[src/rtl/uart_pkg.sv]
// Types and line levels shared by the UART transmitter and receiver.
package uart_pkg;

  // Transmit frame sequencing. PARITY is only visited when parity is built in.
  typedef enum logic [2:0] {
    IDLE   = 3'd0,
    ARM    = 3'd1,
    START  = 3'd2,
    DATA   = 3'd3,
    PARITY = 3'd4,
    STOP   = 3'd5
  } tx_state_t;

  localparam logic UART_IDLE_LEVEL  = 1'b1;
  localparam logic UART_START_LEVEL = 1'b0;

endpackage : uart_pkg

[src/rtl/uart_tx.sv]
// UART transmitter: start bit, LSB-first data, optional parity, 1 or 2 stop bits.
// Bit timing comes from an external one-cycle baud tick.
// Build option: define UART_TX_PARITY_EN to add a parity bit (PARITY_ODD picks the sense).
//
// Handshake: a byte is transferred on a rising i_clk edge where i_valid and
// o_ready are both high. o_ready is registered and stays low from the accept
// until the edge that ends the last stop bit; i_valid/i_data are ignored
// meanwhile. The line is registered, so every transition appears in the cycle
// after the tick that causes it.
module uart_tx
  import uart_pkg::*;
#(
  parameter int DATA_BITS  = 8,
  parameter int STOP_BITS  = 1,
  parameter int PARITY_ODD = 0
) (
  input  logic                 i_clk,
  input  logic                 i_rst_n,
  input  logic                 i_baud_tick,
  input  logic [DATA_BITS-1:0] i_data,
  input  logic                 i_valid,
  output logic                 o_ready,
  output logic                 o_tx,
  output logic                 o_busy,
  output tx_state_t            o_state    // debug view of the frame sequencer
);

  localparam int CW = $clog2(DATA_BITS + 1);
  localparam logic [CW-1:0] LAST_BIT = CW'(DATA_BITS - 1);
  localparam logic          LAST_STOP = 1'(STOP_BITS - 1);

  tx_state_t            state_q, state_d;
  logic [DATA_BITS-1:0] shreg_q, shreg_d;
  logic [CW-1:0]        bit_cnt_q, bit_cnt_d;
  logic                 stop_cnt_q, stop_cnt_d;
  logic                 tx_q, tx_d;
  logic                 ready_q, ready_d;
  logic                 busy_q, busy_d;

`ifdef UART_TX_PARITY_EN
  // The shift register is consumed as bits go out, so parity uses a copy.
  logic [DATA_BITS-1:0] data_q, data_d;
  logic                 parity_bit;
  assign parity_bit = (^data_q) ^ 1'(PARITY_ODD);
`else
  logic unused_parity_cfg;
  assign unused_parity_cfg = (PARITY_ODD != 0);
`endif

  // State and output registers; reset parks the line idle and drops any frame.
  always_ff @(posedge i_clk or negedge i_rst_n) begin
    if (!i_rst_n) begin
      state_q    <= IDLE;
      shreg_q    <= '0;
      bit_cnt_q  <= '0;
      stop_cnt_q <= 1'b0;
      tx_q       <= UART_IDLE_LEVEL;
      ready_q    <= 1'b1;
      busy_q     <= 1'b0;
`ifdef UART_TX_PARITY_EN
      data_q     <= '0;
`endif
    end else begin
      state_q    <= state_d;
      shreg_q    <= shreg_d;
      bit_cnt_q  <= bit_cnt_d;
      stop_cnt_q <= stop_cnt_d;
      tx_q       <= tx_d;
      ready_q    <= ready_d;
      busy_q     <= busy_d;
`ifdef UART_TX_PARITY_EN
      data_q     <= data_d;
`endif
    end
  end

  // Next-state logic; the line level is computed for the state being entered.
  always_comb begin
    state_d    = state_q;
    shreg_d    = shreg_q;
    bit_cnt_d  = bit_cnt_q;
    stop_cnt_d = stop_cnt_q;
    tx_d       = tx_q;
    ready_d    = ready_q;
    busy_d     = busy_q;
`ifdef UART_TX_PARITY_EN
    data_d     = data_q;
`endif
    unique case (state_q)
      IDLE: begin
        tx_d = UART_IDLE_LEVEL;
        if (i_valid && ready_q) begin
          state_d    = ARM;
          shreg_d    = i_data;
          bit_cnt_d  = '0;
          stop_cnt_d = 1'b0;
          ready_d    = 1'b0;
          busy_d     = 1'b1;
`ifdef UART_TX_PARITY_EN
          data_d     = i_data;
`endif
        end
      end
      // Waits for a tick after the accept so the start bit is a full bit time.
      ARM: begin
        if (i_baud_tick) begin
          state_d = START;
          tx_d    = UART_START_LEVEL;
        end
      end
      START: begin
        if (i_baud_tick) begin
          state_d = DATA;
          tx_d    = shreg_q[0];
        end
      end
      DATA: begin
        if (i_baud_tick) begin
          shreg_d   = shreg_q >> 1;
          bit_cnt_d = bit_cnt_q + 1'b1;
          if (bit_cnt_q == LAST_BIT) begin
`ifdef UART_TX_PARITY_EN
            state_d = PARITY;
            tx_d    = parity_bit;
`else
            state_d = STOP;
            tx_d    = UART_IDLE_LEVEL;
`endif
          end else begin
            tx_d = shreg_q[1];
          end
        end
      end
`ifdef UART_TX_PARITY_EN
      PARITY: begin
        if (i_baud_tick) begin
          state_d = STOP;
          tx_d    = UART_IDLE_LEVEL;
        end
      end
`endif
      STOP: begin
        tx_d = UART_IDLE_LEVEL;
        if (i_baud_tick) begin
          if (stop_cnt_q == LAST_STOP) begin
            state_d = IDLE;
            ready_d = 1'b1;
            busy_d  = 1'b0;
          end else begin
            stop_cnt_d = 1'b1;
          end
        end
      end
      default: begin
        state_d = IDLE;
        tx_d    = UART_IDLE_LEVEL;
        ready_d = 1'b1;
        busy_d  = 1'b0;
      end
    endcase
  end

  assign o_tx    = tx_q;
  assign o_ready = ready_q;
  assign o_busy  = busy_q;
  assign o_state = state_q;

endmodule : uart_tx

[config.mk]
export PLATFORM = asap7
export DESIGN_NAME = uart_tx
export DESIGN_NICKNAME = d
export VERILOG_FILES = /design/src/rtl/uart_pkg.sv /design/src/rtl/uart_tx.sv
export SDC_FILE = /design/constraint.sdc
export NUM_CORES = 1
export LEC_CHECK = 0
export BUFFER_PORTS_ARGS = -buffer_cell BUFx2_ASAP7_75t_R
export CAP_MARGIN = 15
export CORE_UTILIZATION = 51
export CORNER = TC
export DETAILED_ROUTE_END_ITERATION = 8
export PLACE_DENSITY_LB_ADDON = 0.3
export SLEW_MARGIN = 5
export SYNTH_ARGS = -nofsm -noshare
export SYNTH_HDL_FRONTEND = slang
export SYNTH_SLANG_ARGS = --single-unit
[constraint.sdc]
# times in ps, capacitances in fF
create_clock -name i_clk -period 480 [get_ports i_clk]
set_input_delay 96 -clock i_clk [delete_from_list [all_inputs] [get_ports i_clk]]
set_output_delay 96 -clock i_clk [all_outputs]
set_load 1 [all_outputs]
[asap7_excerpts/config.mk]
# Excerpt of asap7/config.mk
# A value set with ?= is a default, which the design's own settings replace.
export DONT_USE_CELLS          = *x1p*_ASAP7* *xp*_ASAP7*
export DONT_USE_CELLS          += SDF* ICG*
export IO_PLACER_H             ?= M4
export IO_PLACER_V             ?= M5
export PLACE_DENSITY ?= 0.60
export MIN_ROUTING_LAYER       ?= M2
export MIN_CLK_ROUTING_LAYER   ?= M4
export MAX_ROUTING_LAYER       ?= M7
[asap7_excerpts/tech.lef]
# Excerpt of asap7/lef/asap7_tech_1x_201209.lef
LAYER M1
  TYPE ROUTING ;
  DIRECTION VERTICAL ;
  PITCH 0.036 ;
  WIDTH 0.018 ;
END M1
LAYER M2
  TYPE ROUTING ;
  DIRECTION HORIZONTAL ;
  WIDTH 0.018 ;
  PITCH 0.045 0.036 ;
END M2
LAYER M3
  TYPE ROUTING ;
  DIRECTION VERTICAL ;
  PITCH 0.036 ;
  WIDTH 0.018 ;
END M3
LAYER M4
  TYPE ROUTING ;
  DIRECTION HORIZONTAL ;
  PITCH 0.048 ;
  WIDTH 0.024 ;
END M4
LAYER M5
  TYPE ROUTING ;
  DIRECTION VERTICAL ;
  PITCH 0.048 ;
  WIDTH 0.024 ;
END M5
LAYER M6
  TYPE ROUTING ;
  DIRECTION HORIZONTAL ;
  PITCH 0.064 ;
  WIDTH 0.032 ;
END M6
LAYER M7
  TYPE ROUTING ;
  DIRECTION VERTICAL ;
  PITCH 0.064 ;
  WIDTH 0.032 ;
  TYPE ROUTING ;
  DIRECTION VERTICAL ;
END M7
# Excerpt of asap7/lef/asap7sc7p5t_28_R_1x_220121a.lef
SITE asap7sc7p5t
  CLASS CORE ;
  SIZE 0.054 BY 0.270 ;
END asap7sc7p5t
[asap7_excerpts/setRC.tcl]
# Excerpt of asap7/setRC.tcl
# kohm/um and fF/um, for estimates until the routed wires are extracted.
set_layer_rc -layer M2 -resistance 4.62311E-02 -capacitance 1.84542E-01
set_layer_rc -layer M3 -resistance 3.63251E-02 -capacitance 1.53955E-01
set_layer_rc -layer M4 -resistance 2.03083E-02 -capacitance 1.89434E-01
set_layer_rc -layer M5 -resistance 1.93005E-02 -capacitance 1.71593E-01
set_layer_rc -layer M6 -resistance 1.18619E-02 -capacitance 1.76146E-01
set_layer_rc -layer M7 -resistance 1.25311E-02 -capacitance 1.47030E-01
set_wire_rc -signal -resistance 3.23151E-02 -capacitance 1.73323E-01
set_wire_rc -clock -resistance 5.13971E-02 -capacitance 1.44549E-01
[asap7_excerpts/cells.lib]
/* An excerpt, not the whole library; the values are those that the flow read. It holds, for a
   selection of cell families, the type with the most instances after synthesis (run 1). Some cells
   of the worst setup path after synthesis (run 1) are included. Some of that path's arcs have their
   delay table, with only the index points near the path's slews and loads. Of an arc's conditions,
   only those that set its delay on the path are kept. Units and nominal conditions, the same in
   each file, are given once. Other cells, attributes and tables are omitted. */
/* asap7/lib/NLDM/asap7sc7p5t_AO_RVT_TT_nldm_211120.lib.gz */
library (asap7sc7p5t_AO_RVT_TT_nldm_211120) {
  delay_model : table_lookup;
  capacitive_load_unit (1,ff);
  leakage_power_unit : "1pW";
  time_unit : "1ps";
  voltage_unit : "1V";
  nom_temperature : 25;
  nom_voltage : 0.7;
  operating_conditions (PVT_0P7V_25C) {
    process : 1;
    temperature : 25;
    voltage : 0.7;
  }
  lu_table_template (delay_template_7x7_x1) {
    variable_1 : input_net_transition;
    variable_2 : total_output_net_capacitance;
  }
  cell (AO21x2_ASAP7_75t_R) {
    area : 0.10206;
    pin (Y) {
      direction : output;
      function : "(A1 * A2) + (B)";
      timing () {
        related_pin : "A2";
        timing_sense : positive_unate;
        timing_type : combinational;
        cell_rise (delay_template_7x7_x1) {
          index_1 ("5, 10, 20, 40");
          index_2 ("1.44, 2.88, 5.76");
          values ( \
            "20.2713, 23.9387, 30.2873", \
            "21.8529, 25.5125, 31.8689", \
            "24.8748, 28.5894, 34.9262", \
            "30.2295, 33.9394, 40.3208" \
          );
        }
      }
    }
    pin (A1) {
      direction : input;
      capacitance : 0.556339;
      rise_capacitance : 0.556339;
      fall_capacitance : 0.548766;
    }
    pin (A2) {
      direction : input;
      capacitance : 0.5718;
      rise_capacitance : 0.5718;
      fall_capacitance : 0.571398;
    }
    pin (B) {
      direction : input;
      capacitance : 0.572446;
      rise_capacitance : 0.565206;
      fall_capacitance : 0.572446;
    }
  }
  cell (AO32x1_ASAP7_75t_R) {
    area : 0.11664;
    pin (Y) {
      direction : output;
      function : "(A1 * A2 * A3) + (B1 * B2)";
      timing () {
        related_pin : "B2";
        timing_sense : positive_unate;
        timing_type : combinational;
        when : "(A1 * A2 * !A3 * B1)";
        cell_fall (delay_template_7x7_x1) {
          index_1 ("20, 40");
          index_2 ("0.72, 1.44");
          values ( \
            "33.2229, 36.674", \
            "39.9461, 43.3726" \
          );
        }
      }
    }
    pin (A1) {
      direction : input;
      capacitance : 0.502399;
      rise_capacitance : 0.498511;
      fall_capacitance : 0.502399;
    }
    pin (A2) {
      direction : input;
      capacitance : 0.416872;
      rise_capacitance : 0.416872;
      fall_capacitance : 0.413182;
    }
    pin (A3) {
      direction : input;
      capacitance : 0.465327;
      rise_capacitance : 0.465327;
      fall_capacitance : 0.461051;
    }
    pin (B1) {
      direction : input;
      capacitance : 0.443051;
      rise_capacitance : 0.443051;
      fall_capacitance : 0.443037;
    }
    pin (B2) {
      direction : input;
      capacitance : 0.401133;
      rise_capacitance : 0.401133;
      fall_capacitance : 0.395474;
    }
  }
  cell (AOI21x1_ASAP7_75t_R) {
    area : 0.11664;
    leakage_power () {
      value : 126.959;
    }
    pin (Y) {
      direction : output;
      function : "(!A1 * !B) + (!A2 * !B)";
    }
    pin (A1) {
      direction : input;
      capacitance : 1.11252;
      rise_capacitance : 1.09883;
      fall_capacitance : 1.11252;
    }
    pin (A2) {
      direction : input;
      capacitance : 0.963289;
      rise_capacitance : 0.963289;
      fall_capacitance : 0.962465;
    }
    pin (B) {
      direction : input;
      capacitance : 1.13437;
      rise_capacitance : 1.13437;
      fall_capacitance : 1.1324;
    }
  }
}
/* asap7/lib/NLDM/asap7sc7p5t_INVBUF_RVT_TT_nldm_220122.lib.gz */
library (asap7sc7p5t_INVBUF_RVT_TT_nldm_211120) {
  lu_table_template (delay_template_7x7_x1) {
    variable_1 : input_net_transition;
    variable_2 : total_output_net_capacitance;
  }
  cell (BUFx2_ASAP7_75t_R) {
    area : 0.0729;
    pin (Y) {
      direction : output;
      function : "A";
      timing () {
        related_pin : "A";
        timing_sense : positive_unate;
        timing_type : combinational;
        cell_fall (delay_template_7x7_x1) {
          index_1 ("5, 10, 20");
          index_2 ("2.88, 5.76");
          values ( \
            "21.5177, 26.7805", \
            "23.2247, 28.4881", \
            "26.8191, 32.0155" \
          );
        }
      }
    }
    pin (A) {
      direction : input;
      capacitance : 0.534279;
      rise_capacitance : 0.534279;
      fall_capacitance : 0.53423;
    }
  }
  cell (BUFx6f_ASAP7_75t_R) {
    area : 0.1458;
    pin (Y) {
      direction : output;
      function : "A";
      timing () {
        related_pin : "A";
        timing_sense : positive_unate;
        timing_type : combinational;
        cell_fall (delay_template_7x7_x1) {
          index_1 ("10, 20");
          index_2 ("5.76, 11.52");
          values ( \
            "19.9362, 23.7036", \
            "23.4789, 27.2467" \
          );
        }
      }
    }
    pin (A) {
      direction : input;
      capacitance : 1.20287;
      rise_capacitance : 1.20169;
      fall_capacitance : 1.20287;
    }
  }
  cell (INVx1_ASAP7_75t_R) {
    area : 0.04374;
    leakage_power () {
      value : 51.1588;
    }
    pin (Y) {
      direction : output;
      function : "!A";
    }
    pin (A) {
      direction : input;
      capacitance : 0.619928;
      rise_capacitance : 0.619928;
      fall_capacitance : 0.619647;
    }
  }
}
/* asap7/lib/NLDM/asap7sc7p5t_SEQ_RVT_TT_nldm_220123.lib */
library (asap7sc7p5t_SEQ_RVT_TT_nldm_220123) {
  cell (DFFASRHQNx1_ASAP7_75t_R) {
    area : 0.37908;
    leakage_power () {
      value : 288.555;
    }
    pin (QN) {
      direction : output;
      function : "IQN";
    }
    pin (CLK) {
      direction : input;
      capacitance : 0.462899;
      rise_capacitance : 0.462899;
      fall_capacitance : 0.461096;
    }
    pin (D) {
      direction : input;
      capacitance : 0.561679;
      rise_capacitance : 0.561679;
      fall_capacitance : 0.558755;
    }
    pin (RESETN) {
      direction : input;
      capacitance : 0.73979;
      rise_capacitance : 0.73979;
      fall_capacitance : 0.737324;
    }
    pin (SETN) {
      direction : input;
      capacitance : 1.07945;
      rise_capacitance : 1.07724;
      fall_capacitance : 1.07945;
    }
    ff (IQN,IQNN) {
      clear : "!SETN";
      clocked_on : "CLK";
      next_state : "!D";
      preset : "!RESETN";
    }
  }
}
/* asap7/lib/NLDM/asap7sc7p5t_SIMPLE_RVT_TT_nldm_211120.lib.gz */
library (asap7sc7p5t_SIMPLE_RVT_TT_nldm_211120) {
  lu_table_template (delay_template_7x7_x1) {
    variable_1 : input_net_transition;
    variable_2 : total_output_net_capacitance;
  }
  cell (NAND2x2_ASAP7_75t_R) {
    area : 0.1458;
    pin (Y) {
      direction : output;
      function : "(!A) + (!B)";
      timing () {
        related_pin : "B";
        timing_sense : negative_unate;
        timing_type : combinational;
        cell_rise (delay_template_7x7_x1) {
          index_1 ("10, 20, 40");
          index_2 ("1.44, 2.88");
          values ( \
            "10.295, 13.3457", \
            "13.4508, 16.9193", \
            "17.9853, 22.6464" \
          );
        }
      }
    }
    pin (A) {
      direction : input;
      capacitance : 1.92205;
      rise_capacitance : 1.92205;
      fall_capacitance : 1.84754;
    }
    pin (B) {
      direction : input;
      capacitance : 2.03952;
      rise_capacitance : 2.03814;
      fall_capacitance : 2.03952;
    }
  }
}
* After elaboration in Yosys (flattened, before gate mapping)
Cells that the tools add are included.
** Storage, ports and cells
- Register bits after elaboration :: 19
- Input port bits :: 12
- Logic and storage cells :: 61
** Cells by class
- Add/sub/neg operators :: 1
- Equal/unequal tests :: 12
- Multiplexer cells :: 30
- Bitwise gates (word level) :: 1
- Reductions and logical operators :: 10
** Operators with widths (count)
- $mux 3 :: 7
- $mux 8 :: 2
- $pmux 8 s2 :: 1
- $pmux 3 s5 :: 1
- $ne 2x2->1 const B :: 7
- $mux 1 :: 12
- $pmux 1 s3 :: 3
- $reduce_and 3->1 :: 3
- $mux 4 :: 2
- $pmux 4 s2 :: 1
- $reduce_and 7->1 :: 1
- $eq 3x2->1 const B :: 2
- $add 4x1->4 const B :: 1
- $eq 4x3->1 const B :: 1
- $reduce_and 4->1 :: 1
- $reduce_bool 2->1 :: 2
- $eq 3x1->1 const B :: 1
- $eq 3x3->1 const B :: 1
- $logic_not 3->1 :: 1
- $reduce_or 3->1 :: 1
- $pmux 1 s2 :: 1
- $logic_and 1x1->1 :: 1
- $not 1->1 :: 1

* Longest topological paths before layout
Gate-level depths: netlist (run 1).
- Depth in word-level cells :: 4
- Depth in mapped cells :: 7

* Worst setup path before layout (run 1)
Ideal clock, no wire load.
- Kind :: input -> register
- Start :: input i_baud_tick
- End :: register bit_cnt_q[2]
- Setup time :: 18.8 ps
- Arrival time :: 238.0 ps
- Required time :: 461.2 ps
- Slack :: 223.3 ps
- Cell stages on the path :: 6
- Buffers on the path :: 3
- Cell sequence :: BUFx2 -> AO32x1 -> BUFx6f -> NAND2x2 -> BUFx6f -> AO21x2
** On the way
- Cells in the longest elaborated chain, start to end :: 2
** Ends and longest elaborated chain
- from (decl) :: RTL line uart_tx.sv:19 : input logic i_baud_tick,
- $ne 2x2->1 (no source line)
- $reduce_and 3->1 (no source line)
- to (signal assigned) :: RTL line uart_tx.sv:66 : bit_cnt_q <= bit_cnt_d;
- to (decl) :: RTL line uart_tx.sv:34 : logic [CW-1:0] bit_cnt_q, bit_cnt_d;
Every way passes these cells.
A chain may end at the register's enable or synchronous reset.

* Final worst setup path (run 1)
- Start :: register state_q[2] (netlist: o_state[2])
- End :: output o_state[2]
** RTL lines
- from (decl) :: RTL line uart_tx.sv:32 : tx_state_t state_q, state_d;
- from (signal assigned) :: RTL line uart_tx.sv:64 : state_q <= state_d;
- to (decl) :: RTL line uart_tx.sv:25 : output tx_state_t o_state
No word-level cell between the ends.

* Cells and area after synthesis (run 1), for the excerpt's cell types
** Instances and area
- DFFASRHQNx1 :: count 18, total area 6.823 µm²
- AOI21x1 :: count 17, total area 1.983 µm²
- INVx1 :: count 13, total area 0.569 µm²
- BUFx2 :: count 6, total area 0.437 µm²
- BUFx6f :: count 4, total area 0.583 µm²
- AO32x1 :: count 3, total area 0.350 µm²
- AO21x2 :: count 2, total area 0.204 µm²
- NAND2x2 :: count 1, total area 0.146 µm²
- types not in the excerpt (15) :: count 54, total area 5.190 µm²
- all cells :: count 118, total area 16.286 µm²

* Cell delays on the worst setup path before layout (run 1)
Ideal clock, no wire load.
** Start of the path
- Kind :: input -> register
- Input arrival :: 96.0 ps
** Arcs
- BUFx2 :: pins A to Y, edge in and out fall to fall, input slew 0.0 ps, load capacitance 5.74 fF, arc delay 25.0 ps
- AO32x1 :: pins B2 to Y, edge in and out fall to fall, input slew 23.6 ps, load capacitance 1.20 fF, arc delay 36.7 ps
- BUFx6f :: pins A to Y, edge in and out fall to fall, input slew 15.1 ps, load capacitance 5.89 fF, arc delay 21.8 ps
- NAND2x2 :: pins B to Y, edge in and out fall to rise, input slew 11.5 ps, load capacitance 2.21 fF, arc delay 12.4 ps
- BUFx6f :: pins A to Y, edge in and out rise to rise, input slew 18.6 ps, load capacitance 9.00 fF, arc delay 24.0 ps
- AO21x2 :: pins A2 to Y, edge in and out rise to rise, input slew 17.6 ps, load capacitance 0.56 fF, arc delay 21.9 ps
** At the end point
- Arrival time :: 238.0 ps
- Required time :: 461.2 ps
- Slack :: 223.3 ps

==> run_summary.xml, run 1 <==
<?xml version="1.0" encoding="UTF-8"?>
<metrics>
  <group name="run_status">
    <metric name="outcome" unit="">complete, no violations</metric>
  </group>
  <group name="detailed_routing">
    <metric name="dr_total_vias" unit="">1184</metric>
    <metric name="count_of_unresolved_drc_violations_after_routing" unit="">0</metric>
    <metric name="wire_per_inst" unit="um">1.52</metric>
    <metric name="post_route_wl" unit="um">283</metric>
    <metric name="final_antenna_net_count" unit="">0</metric>
    <metric name="dr.pass1.iters" unit="">2</metric>
    <metric name="routed_via_count_divided_by_cell_count" unit="">6.37</metric>
    <metric name="initialDrtViolationCount" unit="">38</metric>
  </group>
  <group name="flow_run">
    <metric name="cap_viol_max_count" unit="">0</metric>
  </group>
  <group name="cts">
    <metric name="cts-htree-levels" unit="">1</metric>
    <metric name="cts_buffer_count" unit="">3</metric>
    <metric name="clock_tree.buffer_depth" unit="">2</metric>
    <metric name="cts_setup_buffers" unit="">0</metric>
    <metric name="cts_hold_buf" unit="">0</metric>
    <metric name="clock_tree.root_cell" unit="">BUFx2_ASAP7_75t_R</metric>
    <metric name="clock_sink_count" unit="">18</metric>
    <metric name="cts.clk_slew.worst_paths" unit="ps">32</metric>
    <metric name="cts_tree" unit="">done</metric>
    <metric name="post_cts_resized" unit="">0</metric>
    <metric name="worst_skew_pair.late_latency" unit="ps">45</metric>
  </group>
  <group name="power_and_ir_drop">
    <metric name="power.leakage" unit="nW">12.4</metric>
    <metric name="ir_drop" unit="uV">4990</metric>
    <metric name="totalPowerFinal" unit="W">0.000199</metric>
    <metric name="cellPowerDensity" unit="nW/um2">10600</metric>
  </group>
  <group name="sta">
    <metric name="final_critical_period" unit="ps">330</metric>
    <metric name="worst-slew-pin-transition" unit="ps">104</metric>
    <metric name="hold_viol_final" unit="">0</metric>
    <metric name="setup-tns-final" unit="ps">0</metric>
    <metric name="setup_viol_count_final" unit="">0</metric>
    <metric name="grt_setup_unrepaired" unit="">no</metric>
    <metric name="final_max_slew_viol_count" unit="">0</metric>
    <metric name="fin_skew" unit="ps">4.22</metric>
    <metric name="timing.max_slew.rel_slack" unit="%">67.5</metric>
    <metric name="fin_crit_sh" unit="%">68.7</metric>
    <metric name="max_clock_freq" unit="GHz">3.03</metric>
    <metric name="finalHoldWorstSlack" unit="ps">53.3</metric>
  </group>
  <group name="worst_setup_path">
    <metric name="critical_path.top_delay_family" unit="">buffers and inverters</metric>
    <metric name="cp.buffers_inverters" unit="">3</metric>
    <metric name="cp.required" unit="ps">384</metric>
    <metric name="cp_max_fo" unit="">36</metric>
    <metric name="worst-setup-path-type" unit="">flip-flop to output port</metric>
    <metric name="cp_data_arrival_time" unit="ps">234</metric>
    <metric name="endpoint_kind" unit="">output port</metric>
    <metric name="crit_chain" unit="">BUFx3 -&gt; INVx1 -&gt; BUFx2</metric>
    <metric name="critical-path-max-stage-delay" unit="ps">60</metric>
    <metric name="setup.worst_path.start_class" unit="">flip-flop</metric>
    <metric name="crit_slowest_cell" unit="">DFFASRHQNx1_ASAP7_75t_R</metric>
  </group>
  <group name="worst_hold_path">
    <metric name="hp-class" unit="">input port to async pin</metric>
  </group>
  <group name="global_route">
    <metric name="grt_first_pass_wirelength" unit="um">474</metric>
    <metric name="grt_overflow_total" unit="">0</metric>
    <metric name="first_global_vias" unit="">1108</metric>
    <metric name="grt_max_degree" unit="">37</metric>
    <metric name="grt_use_total" unit="%">6.13</metric>
  </group>
  <group name="cells_and_area">
    <metric name="insertedDiodeCount" unit="">0</metric>
    <metric name="layout_commonest_cell" unit="">BUFx2_ASAP7_75t_R</metric>
    <metric name="syn_to_final_growth" unit="%">15.5</metric>
    <metric name="design_area" unit="um2">18.8</metric>
    <metric name="nNetsFinal" unit="">159</metric>
    <metric name="num-fill-cells" unit="">181</metric>
    <metric name="most-common-layout-cells" unit="">BUFx2_ASAP7_75t_R (20), DFFASRHQNx1_ASAP7_75t_R (18), TIEHIx1_ASAP7_75t_R (18)</metric>
    <metric name="drive_above_1_share" unit="%">26.0</metric>
  </group>
  <group name="die">
    <metric name="dieWidth" unit="um">7.65</metric>
    <metric name="die_height" unit="um">7.65</metric>
    <metric name="core_area" unit="um2">30.3</metric>
    <metric name="design.portCount" unit="">18</metric>
    <metric name="floorplan.rows" unit="">20</metric>
    <metric name="floorplan.initialDensity" unit="%">53.7</metric>
    <metric name="die-area" unit="um2">58.5</metric>
  </group>
  <group name="placed_design">
    <metric name="port_buffers" unit="">17</metric>
    <metric name="detailedPlacementHpwl" unit="um">209</metric>
    <metric name="place.gp.congestion" unit="">0.496</metric>
    <metric name="detailed_place.area" unit="um2">18.4</metric>
  </group>
  <group name="yosys">
    <metric name="syn_inst" unit="">118</metric>
    <metric name="synth_top_cell_by_area" unit="">DFFASRHQNx1_ASAP7_75t_R</metric>
    <metric name="postSynthRegisterBits" unit="">18</metric>
    <metric name="synth_seq_area_share" unit="%">41.9</metric>
    <metric name="synth_area_leaders" unit="">DFFASRHQNx1_ASAP7_75t_R (42%), AOI21x1_ASAP7_75t_R (12%), OA211x2_ASAP7_75t_R (6.4%), AND3x1_ASAP7_75t_R (5.4%), AO21x1_ASAP7_75t_R (4.3%)</metric>
    <metric name="netlist-cell-type-count" unit="">23</metric>
    <metric name="post-synth-top-area-fraction" unit="%">41.9</metric>
    <metric name="mappedNetlistArea" unit="um2">16.3</metric>
    <metric name="synth_area_per_cell" unit="um2">0.138</metric>
    <metric name="synth.yosys.warnings" unit="">1</metric>
  </group>
</metrics>
## through the flow
stage	util, %	std cells	worst slack, ps
after floorplan	-	135	223
after CTS	62.0	186	156
final	62.0	186	150
after global placement	60.7	182	169
after global routing	62.0	186	140
after detailed placement	60.7	182	160
## cell families (layout without fill, tap and decap cells)
logic type	after synthesis	in the layout	synth area share [%]
AOI/OAI and AO/OA	41	41	27.7
and+or+nand+nor	33	33	19.3
buffers and inverters	25	36	10.8
DFF	18	18	41.9
other	1	18	0.269
## power breakdown
group          switching (W)  total [W]  internal [W]
Combinational      0.0000423  0.0000846     0.0000423
Clock              0.0000137  0.0000272     0.0000134
Sequential         0.0000181  0.0000869     0.0000688
## cell type report
class                      instances  area (um2)  share of cell area (%)
multi-input combinational         74        7.65                    40.7
sequential                        18        6.82                    36.3
timing repair buffer              19        1.41                    7.52
tap                               40        1.17                    6.20
tie                               18       0.787                    4.19
inverter                          13       0.569                    3.02
clock buffer                       4       0.394                    2.09
## final timing paths
path | startpoint | to | cells past startpoint | slack (ps)
worst max-delay path | o_state[2] | o_state[2] | 3 | 150
worst min-delay path | i_rst_n | o_busy | 1 | 53
worst max register to register | o_state[1] | bit_cnt_q[3] | 5 | 154
worst min register to register | shreg_q[2] | shreg_q[2] | 1 | 55
max in group asynchronous | i_rst_n | o_tx | 1 | 380
min in group i_clk | shreg_q[2] | shreg_q[2] | 1 | 55
## state kept, by name (all words and copies together), names as in the netlist
signal	flops
shreg_q	8
o_busy	1
o_ready	1
o_tx	1
o_state	3
bit_cnt_q	4
## synth_stat cells
master,count
INVx1_ASAP7_75t_R,13
NOR2x1_ASAP7_75t_R,4
AND2x2_ASAP7_75t_R,1
AO21x1_ASAP7_75t_R,8
OA211x2_ASAP7_75t_R,9
DFFASRHQNx1_ASAP7_75t_R,18
AND5x1_ASAP7_75t_R,1
AND4x1_ASAP7_75t_R,5
BUFx3_ASAP7_75t_R,2
AND3x1_ASAP7_75t_R,10
TIEHIx1_ASAP7_75t_R,1
OA21x2_ASAP7_75t_R,1
NAND2x1_ASAP7_75t_R,2
AO21x2_ASAP7_75t_R,2
NAND2x2_ASAP7_75t_R,1
AOI21x1_ASAP7_75t_R,17
OR3x1_ASAP7_75t_R,5
BUFx2_ASAP7_75t_R,6
OR4x1_ASAP7_75t_R,3
AND2x4_ASAP7_75t_R,1
OAI21x1_ASAP7_75t_R,1
AO32x1_ASAP7_75t_R,3
BUFx6f_ASAP7_75t_R,4
## routing by layer
metal / up-vias / wire length (um) / track usage (%)
M1: 455 / - / -
M2: 647 / 106 / 13.9
M3: 67 / 144 / 12.2
M4: 15 / 22 / 1.77
M5: 0 / 10 / 2.16
M6: 0 / 0 / 0
M7: - / 0 / 0
## worst reg2reg max path: cells and delay by family, from the launching register on
| kind | cells | stage delay (ps) |
|---|---|---|
| compound gates | 2 | 107 |
| buf+inv | 1 | 40 |
| simple gates | 2 | 69 |
| flops | 1 | 92 |
Note: power is estimated with default switching activity, not from simulation.
==> run 2: changes to the inputs <==
==> constraint.sdc (replaced) <==
# times in ps, capacitances in fF
create_clock -name i_clk -period 270 [get_ports i_clk]
set_input_delay 54 -clock i_clk [delete_from_list [all_inputs] [get_ports i_clk]]
set_output_delay 54 -clock i_clk [all_outputs]
set_load 1 [all_outputs]
==> run 2 against run 1 <==
Effect of this change:
- first-iteration DRC count rose by 16%
- flip-flop and latch count did not move
- die area did not move
- core utilization rose by 0.48 points
- count of clock-buffer cells in the layout fell by 1
- routed wire length fell by 4.2%
- sequential share of layout area fell by 0.28 points
- critical path depth did not move
==> run_summary.xml, run 2 (same netlist as run 1, synthesis figures left out) <==
<?xml version="1.0" encoding="UTF-8"?>
<metrics>
  <group name="global_route">
    <metric name="grt.m4_usage" unit="%">1.91</metric>
    <metric name="groute.layer.m2.usage" unit="%">13.2</metric>
    <metric name="grt_overflow_total" unit="">0</metric>
    <metric name="first_global_vias" unit="">1119</metric>
    <metric name="grt_most_used_layer" unit="">M2</metric>
    <metric name="grt_max_degree" unit="">37</metric>
    <metric name="grt_first_pass_wirelength" unit="um">463</metric>
    <metric name="grt_use_total" unit="%">6.01</metric>
    <metric name="groute.layer.m3.usage" unit="%">12.2</metric>
  </group>
  <group name="worst_setup_path">
    <metric name="cp_data_arrival_time" unit="ps">205</metric>
    <metric name="crit_chain" unit="">BUFx3 -&gt; INVx1 -&gt; BUFx2</metric>
    <metric name="worstSetupStartpoint" unit="">o_state[0]</metric>
    <metric name="cp.required" unit="ps">216</metric>
    <metric name="worst-setup-path-type" unit="">flip-flop to output port</metric>
    <metric name="endpoint_kind" unit="">output port</metric>
    <metric name="critical-path-max-stage-delay" unit="ps">76</metric>
    <metric name="timing.rr.start" unit="">o_state[0]</metric>
    <metric name="crit_slowest_cell" unit="">DFFASRHQNx1_ASAP7_75t_R</metric>
    <metric name="critical_path.top_delay_family" unit="">buffers and inverters</metric>
    <metric name="cp_max_fo" unit="">6</metric>
    <metric name="cp.buffers_inverters" unit="">3</metric>
    <metric name="setup.worst_path.start_class" unit="">flip-flop</metric>
  </group>
  <group name="detailed_routing">
    <metric name="count_of_unresolved_drc_violations_after_routing" unit="">0</metric>
    <metric name="post_route_wl" unit="um">271</metric>
    <metric name="detail_route.wirelength.m2" unit="um">97</metric>
    <metric name="final_antenna_net_count" unit="">0</metric>
    <metric name="wire_per_inst" unit="um">1.44</metric>
    <metric name="initialDrtViolationCount" unit="">44</metric>
    <metric name="dr_total_vias" unit="">1169</metric>
    <metric name="wire_length_on_m3" unit="um">137</metric>
    <metric name="routed_via_count_divided_by_cell_count" unit="">6.22</metric>
    <metric name="dr.pass1.iters" unit="">2</metric>
    <metric name="detailroute.wirelength.m4" unit="um">23</metric>
  </group>
  <group name="cts">
    <metric name="cts_tree" unit="">done</metric>
    <metric name="cts_setup_buffers" unit="">0</metric>
    <metric name="cts-htree-levels" unit="">1</metric>
    <metric name="clock_tree.root_cell" unit="">BUFx2_ASAP7_75t_R</metric>
    <metric name="clock_tree.buffer_depth" unit="">2</metric>
    <metric name="worst_skew_pair.late_latency" unit="ps">44</metric>
    <metric name="clock_sink_count" unit="">18</metric>
    <metric name="cts.clk_slew.worst_paths" unit="ps">29</metric>
    <metric name="cts_hold_buf" unit="">0</metric>
    <metric name="cts_buffer_count" unit="">3</metric>
    <metric name="post_cts_resized" unit="">0</metric>
  </group>
  <group name="placed_design">
    <metric name="place.gp.congestion" unit="">0.492</metric>
    <metric name="detailed_place.area" unit="um2">18.7</metric>
    <metric name="detailedPlacementHpwl" unit="um">207</metric>
    <metric name="port_buffers" unit="">17</metric>
    <metric name="numPlacedInstances" unit="">185</metric>
  </group>
  <group name="sta">
    <metric name="worst-slew-pin-transition" unit="ps">82.2</metric>
    <metric name="setup-tns-final" unit="ps">0</metric>
    <metric name="setup_viol_count_final" unit="">0</metric>
    <metric name="timing.max_slew.rel_slack" unit="%">74.3</metric>
    <metric name="grt_setup_unrepaired" unit="">no</metric>
    <metric name="fin_crit_sh" unit="%">95.9</metric>
    <metric name="finalHoldWorstSlack" unit="ps">13.0</metric>
    <metric name="final_max_slew_viol_count" unit="">0</metric>
    <metric name="hold_viol_final" unit="">0</metric>
    <metric name="fin_skew" unit="ps">3.59</metric>
    <metric name="max_clock_freq" unit="GHz">3.86</metric>
    <metric name="final_critical_period" unit="ps">259</metric>
  </group>
  <group name="cells_and_area">
    <metric name="layout_commonest_cell" unit="">BUFx2_ASAP7_75t_R</metric>
    <metric name="design_area" unit="um2">19.0</metric>
    <metric name="largest_reg_flops" unit="">8</metric>
    <metric name="num-fill-cells" unit="">178</metric>
    <metric name="final-instance-count-excl-fill" unit="">188</metric>
    <metric name="syn_to_final_growth" unit="%">16.4</metric>
    <metric name="nNetsFinal" unit="">162</metric>
    <metric name="drive_above_1_share" unit="%">27.0</metric>
    <metric name="insertedDiodeCount" unit="">0</metric>
    <metric name="largest_register" unit="">shreg_q</metric>
    <metric name="most-common-layout-cells" unit="">BUFx2_ASAP7_75t_R (20), DFFASRHQNx1_ASAP7_75t_R (18), TIEHIx1_ASAP7_75t_R (18)</metric>
  </group>
  <group name="power_and_ir_drop">
    <metric name="power.leakage" unit="nW">12.8</metric>
    <metric name="cellPowerDensity" unit="nW/um2">18000</metric>
    <metric name="ir_drop" unit="uV">8910</metric>
    <metric name="totalPowerFinal" unit="W">0.000342</metric>
  </group>
  <group name="die">
    <metric name="floorplan.initialDensity" unit="%">53.7</metric>
    <metric name="core_area" unit="um2">30.3</metric>
    <metric name="dieWidth" unit="um">7.65</metric>
    <metric name="floorplan.rows" unit="">20</metric>
    <metric name="die-area" unit="um2">58.5</metric>
    <metric name="design.portCount" unit="">18</metric>
    <metric name="die_height" unit="um">7.65</metric>
  </group>
  <group name="flow_run">
    <metric name="cap_viol_max_count" unit="">0</metric>
  </group>
  <group name="worst_hold_path">
    <metric name="hp-class" unit="">input port to async pin</metric>
  </group>
  <group name="run_status">
    <metric name="outcome" unit="">complete, no violations</metric>
  </group>
</metrics>
run 2: cell count changes in the layout (fill, tap and decap cells not counted):
| cell | delta |
|---|---|
| BUFx3_ASAP7_75t_R | +2 |
| BUFx8_ASAP7_75t_R | -1 |
| BUFx6f_ASAP7_75t_R | +1 |
run 2: final cells by class:
class / count / area, um2 / area share (%)
Tap cell: 40 / 1.17 / 6.15
Clock buffer: 3 / 0.219 / 1.15
Sequential cell: 18 / 6.82 / 36.0
Tie cell: 18 / 0.787 / 4.15
Multi-Input combinational cell: 74 / 7.65 / 40.4
Inverter: 13 / 0.569 / 3.00
Timing Repair Buffer: 22 / 1.74 / 9.15
run 2: routing by layer:
layer	up-vias	share of wire [%]
M1	460	-
M2	624	36
M3	71	51
M4	14	8.5
M5	0	4.4
M6	0	0
M7	-	0
run 2: path summary, 6_finish.rpt:
check / end / slack [ps] / cells past startpoint
max: o_state[0] / 11 / 3
min: o_busy / 13 / 1
max reg2reg: shreg_q[3] / 20 / 4
min reg2reg: shreg_q[5] / 56 / 1
max in group asynchronous: o_tx / 209 / 1
min in group i_clk: shreg_q[7] / 41 / 3
run 2: power by group:
part           internal [W]  total (W)  leakage (nW)  switching (W)
logic             0.0000788   0.000156          9.27      0.0000768
clock network     0.0000116  0.0000342         0.205      0.0000226
registers          0.000122   0.000152          3.30      0.0000299
total              0.000213   0.000342          12.8       0.000129
run 2: metrics by stage:
stage          util (%)  setup slack (ps)
2_1_floorplan         -              39.3
3_3_place_gp       61.8              26.6
3_5_place_dp       61.8              21.5
4_1_cts            62.5              11.1
5_1_grt            62.5              5.65
6_report           62.5              11.2
==> run 3: changes to the inputs <==
--- a/config.mk
+++ b/config.mk
@@ -5,12 +5,14 @@
 export SDC_FILE = /design/constraint.sdc
 export NUM_CORES = 1
 export LEC_CHECK = 0
+export ABC_CLOCK_PERIOD_IN_PS = 270
 export BUFFER_PORTS_ARGS = -buffer_cell BUFx2_ASAP7_75t_R
 export CAP_MARGIN = 15
 export CORE_UTILIZATION = 51
 export CORNER = TC
 export DETAILED_ROUTE_END_ITERATION = 8
 export PLACE_DENSITY_LB_ADDON = 0.3
+export SETUP_SLACK_MARGIN = 30.0
 export SLEW_MARGIN = 5
 export SYNTH_ARGS = -nofsm -noshare
 export SYNTH_HDL_FRONTEND = slang
==> run 3 against run 2 <==
Effect of this change:
- via count up 3.4%
- die area unchanged
- core utilization up 2.1 points
- clock skew down 0.18 ps
- critical path depth unchanged
- non-clock buffer count up 5
- highest routed layer unchanged
==> run_summary.xml, run 3 (same netlist as run 1, synthesis figures left out) <==
<?xml version="1.0" encoding="UTF-8"?>
<metrics>
  <group name="run_status">
    <metric name="outcome" unit="">complete, no violations</metric>
  </group>
  <group name="sta">
    <metric name="max_clock_freq" unit="GHz">4.21</metric>
    <metric name="hold_viol_final" unit="">0</metric>
    <metric name="timing.max_slew.rel_slack" unit="%">74.5</metric>
    <metric name="setup-tns-final" unit="ps">0</metric>
    <metric name="setup_viol_count_final" unit="">0</metric>
    <metric name="final_max_slew_viol_count" unit="">0</metric>
    <metric name="grt_setup_unrepaired" unit="">yes</metric>
    <metric name="final_critical_period" unit="ps">238</metric>
    <metric name="fin_skew" unit="ps">3.42</metric>
    <metric name="fin_crit_sh" unit="%">88.0</metric>
    <metric name="setup_ws" unit="ps">32.5</metric>
    <metric name="worst-slew-pin-transition" unit="ps">81.5</metric>
    <metric name="finalHoldWorstSlack" unit="ps">13.2</metric>
  </group>
  <group name="worst_setup_path">
    <metric name="critical-path-max-stage-delay" unit="ps">76</metric>
    <metric name="crit_chain" unit="">BUFx3 -&gt; INVx4 -&gt; BUFx2</metric>
    <metric name="cp_data_arrival_time" unit="ps">184</metric>
    <metric name="worst-setup-path-type" unit="">flip-flop to output port</metric>
    <metric name="endpoint_kind" unit="">output port</metric>
    <metric name="timing.rr.start" unit="">o_state[0]</metric>
    <metric name="worst_setup_path_endpoint" unit="">o_state[0]</metric>
    <metric name="ff2ff_path_depth" unit="">4</metric>
    <metric name="crit_slowest_cell" unit="">DFFASRHQNx1_ASAP7_75t_R</metric>
    <metric name="worst_r2r_dst" unit="">shreg_q[3]</metric>
    <metric name="cp.required" unit="ps">216</metric>
    <metric name="worstSetupStartpoint" unit="">o_state[0]</metric>
    <metric name="cp_max_fo" unit="">6</metric>
    <metric name="setup.worst_path.start_class" unit="">flip-flop</metric>
    <metric name="r2r_slack" unit="ps">34</metric>
  </group>
  <group name="placed_design">
    <metric name="place.gp.congestion" unit="">0.492</metric>
    <metric name="pre_cts_ws" unit="ps">21.5</metric>
    <metric name="detailedPlacementHpwl" unit="um">207</metric>
    <metric name="numPlacedInstances" unit="">185</metric>
    <metric name="port_buffers" unit="">17</metric>
  </group>
  <group name="power_and_ir_drop">
    <metric name="netSwitchingFraction" unit="%">37.8</metric>
    <metric name="p_int" unit="W">0.000217</metric>
    <metric name="power.leakage" unit="nW">14.2</metric>
    <metric name="netSwitchingPower" unit="W">0.000132</metric>
    <metric name="ir_drop" unit="uV">8950</metric>
    <metric name="clockPowerShare" unit="%">9.7</metric>
    <metric name="cellPowerDensity" unit="nW/um2">17800</metric>
    <metric name="seqPwrFrac" unit="%">43.6</metric>
    <metric name="power_frac_comb" unit="%">46.6</metric>
  </group>
  <group name="global_route">
    <metric name="grt_overflow_total" unit="">0</metric>
    <metric name="grt_max_degree" unit="">22</metric>
    <metric name="first_global_vias" unit="">1163</metric>
    <metric name="grt_first_pass_wirelength" unit="um">481</metric>
    <metric name="grt_use_total" unit="%">6.28</metric>
  </group>
  <group name="cells_and_area">
    <metric name="final-instance-count-excl-fill" unit="">193</metric>
    <metric name="most-common-layout-cells" unit="">BUFx2_ASAP7_75t_R (20), DFFASRHQNx1_ASAP7_75t_R (18), TIEHIx1_ASAP7_75t_R (18)</metric>
    <metric name="drive_above_1_share" unit="%">32.0</metric>
    <metric name="layout_commonest_cell" unit="">BUFx2_ASAP7_75t_R</metric>
    <metric name="area.sequential" unit="um2">6.82</metric>
    <metric name="num-fill-cells" unit="">177</metric>
    <metric name="largest_register" unit="">shreg_q</metric>
    <metric name="largest_reg_flops" unit="">8</metric>
    <metric name="multiInputGateArea" unit="um2">7.67</metric>
    <metric name="nNetsFinal" unit="">167</metric>
    <metric name="syn_to_final_growth" unit="%">20.3</metric>
    <metric name="insertedDiodeCount" unit="">0</metric>
  </group>
  <group name="die">
    <metric name="design.portCount" unit="">18</metric>
    <metric name="die_height" unit="um">7.65</metric>
    <metric name="floorplan.initialDensity" unit="%">53.7</metric>
    <metric name="core_area" unit="um2">30.3</metric>
    <metric name="die-area" unit="um2">58.5</metric>
    <metric name="floorplan.rows" unit="">20</metric>
    <metric name="dieWidth" unit="um">7.65</metric>
  </group>
  <group name="cts">
    <metric name="cts-htree-levels" unit="">1</metric>
    <metric name="clock_tree.buffer_depth" unit="">2</metric>
    <metric name="cts_buffer_count" unit="">3</metric>
    <metric name="cts_tree" unit="">done</metric>
    <metric name="cts_hold_buf" unit="">0</metric>
    <metric name="worst_skew_pair.late_latency" unit="ps">44</metric>
    <metric name="clock_tree.root_cell" unit="">BUFx2_ASAP7_75t_R</metric>
    <metric name="cts.clk_slew.worst_paths" unit="ps">29</metric>
    <metric name="clock_sink_count" unit="">18</metric>
  </group>
  <group name="detailed_routing">
    <metric name="dr.pass1.iters" unit="">2</metric>
    <metric name="wire_per_inst" unit="um">1.49</metric>
    <metric name="initialDrtViolationCount" unit="">31</metric>
    <metric name="dr_total_vias" unit="">1209</metric>
    <metric name="routed_via_count_divided_by_cell_count" unit="">6.26</metric>
    <metric name="post_route_wl" unit="um">288</metric>
    <metric name="count_of_unresolved_drc_violations_after_routing" unit="">0</metric>
    <metric name="final_antenna_net_count" unit="">0</metric>
  </group>
  <group name="worst_hold_path">
    <metric name="hp-class" unit="">input port to async pin</metric>
  </group>
  <group name="flow_run">
    <metric name="cap_viol_max_count" unit="">0</metric>
  </group>
</metrics>
run 3: routing by layer:
layer  wire length (um)  vias up  track usage, %  part of all wire (%)
M7                    0        -               0                     0
M6                    0        0               0                     0
M5                   12        0            2.16                   4.2
M2                  100      658            13.8                    35
M1                    -      470               -                     -
M3                  145       67            13.0                    50
M4                   29       14            1.77                    10
run 3: how the worst min path moves through the flow:
stage | start | to | slack [ps] | depth (start not counted)
after global placement | shreg_q[5] | shreg_q[5] | 57 | 1
after CTS | i_rst_n | o_busy | 14 | 1
final | i_rst_n | o_busy | 13 | 1
after global routing | i_rst_n | o_busy | 14 | 1
after detailed placement | shreg_q[5] | shreg_q[5] | 57 | 1
after floorplan | i_rst_n | o_ready | 27 | 0
run 3: power groups by stage:
stage	combinational, W	clock [W]	sequential (W)
floorplan	0.000148	0	0.000146
global placement	0.000154	0	0.000154
detailed placement	0.000156	0	0.000154
CTS	0.000159	0.0000349	0.000152
global route	0.000170	0.0000371	0.000154
finish	0.000163	0.0000340	0.000152
run 3: layout make-up:
cell class / instances / share of cell area, %
clock buffer: 3 / 1.12
inverter: 13 / 3.35
multi-input combinational: 74 / 39.1
sequential: 18 / 34.8
tap: 40 / 5.95
tie: 18 / 4.02
timing repair buffer: 27 / 11.6
run 3: timing repair:
item                                    4_1_cts  5_1_grt
pin swaps                                     0        1
gates cloned                                  1        0
gates resized for setup                       5        4
setup buffers                                 2        2
endpoints found under the setup margin       10        9
run 3: critical path, delay by kind of cell, from the launching register on:
family | cells | cell delay, ps
flops | 1 | 76
buf+inv | 3 | 63
run 3: metrics by stage:
| step | total power, W | utilization [%] | instance area (um2) |
|---|---|---|---|
| after floorplan | 0.000293 | - | 17.0 |
| after global placement | 0.000308 | 61.8 | 18.7 |
| after detailed placement | 0.000310 | 61.8 | 18.7 |
| after CTS | 0.000346 | 63.8 | 19.3 |
| after global routing | 0.000361 | 64.6 | 19.6 |
| final | 0.000349 | 64.6 | 19.6 |
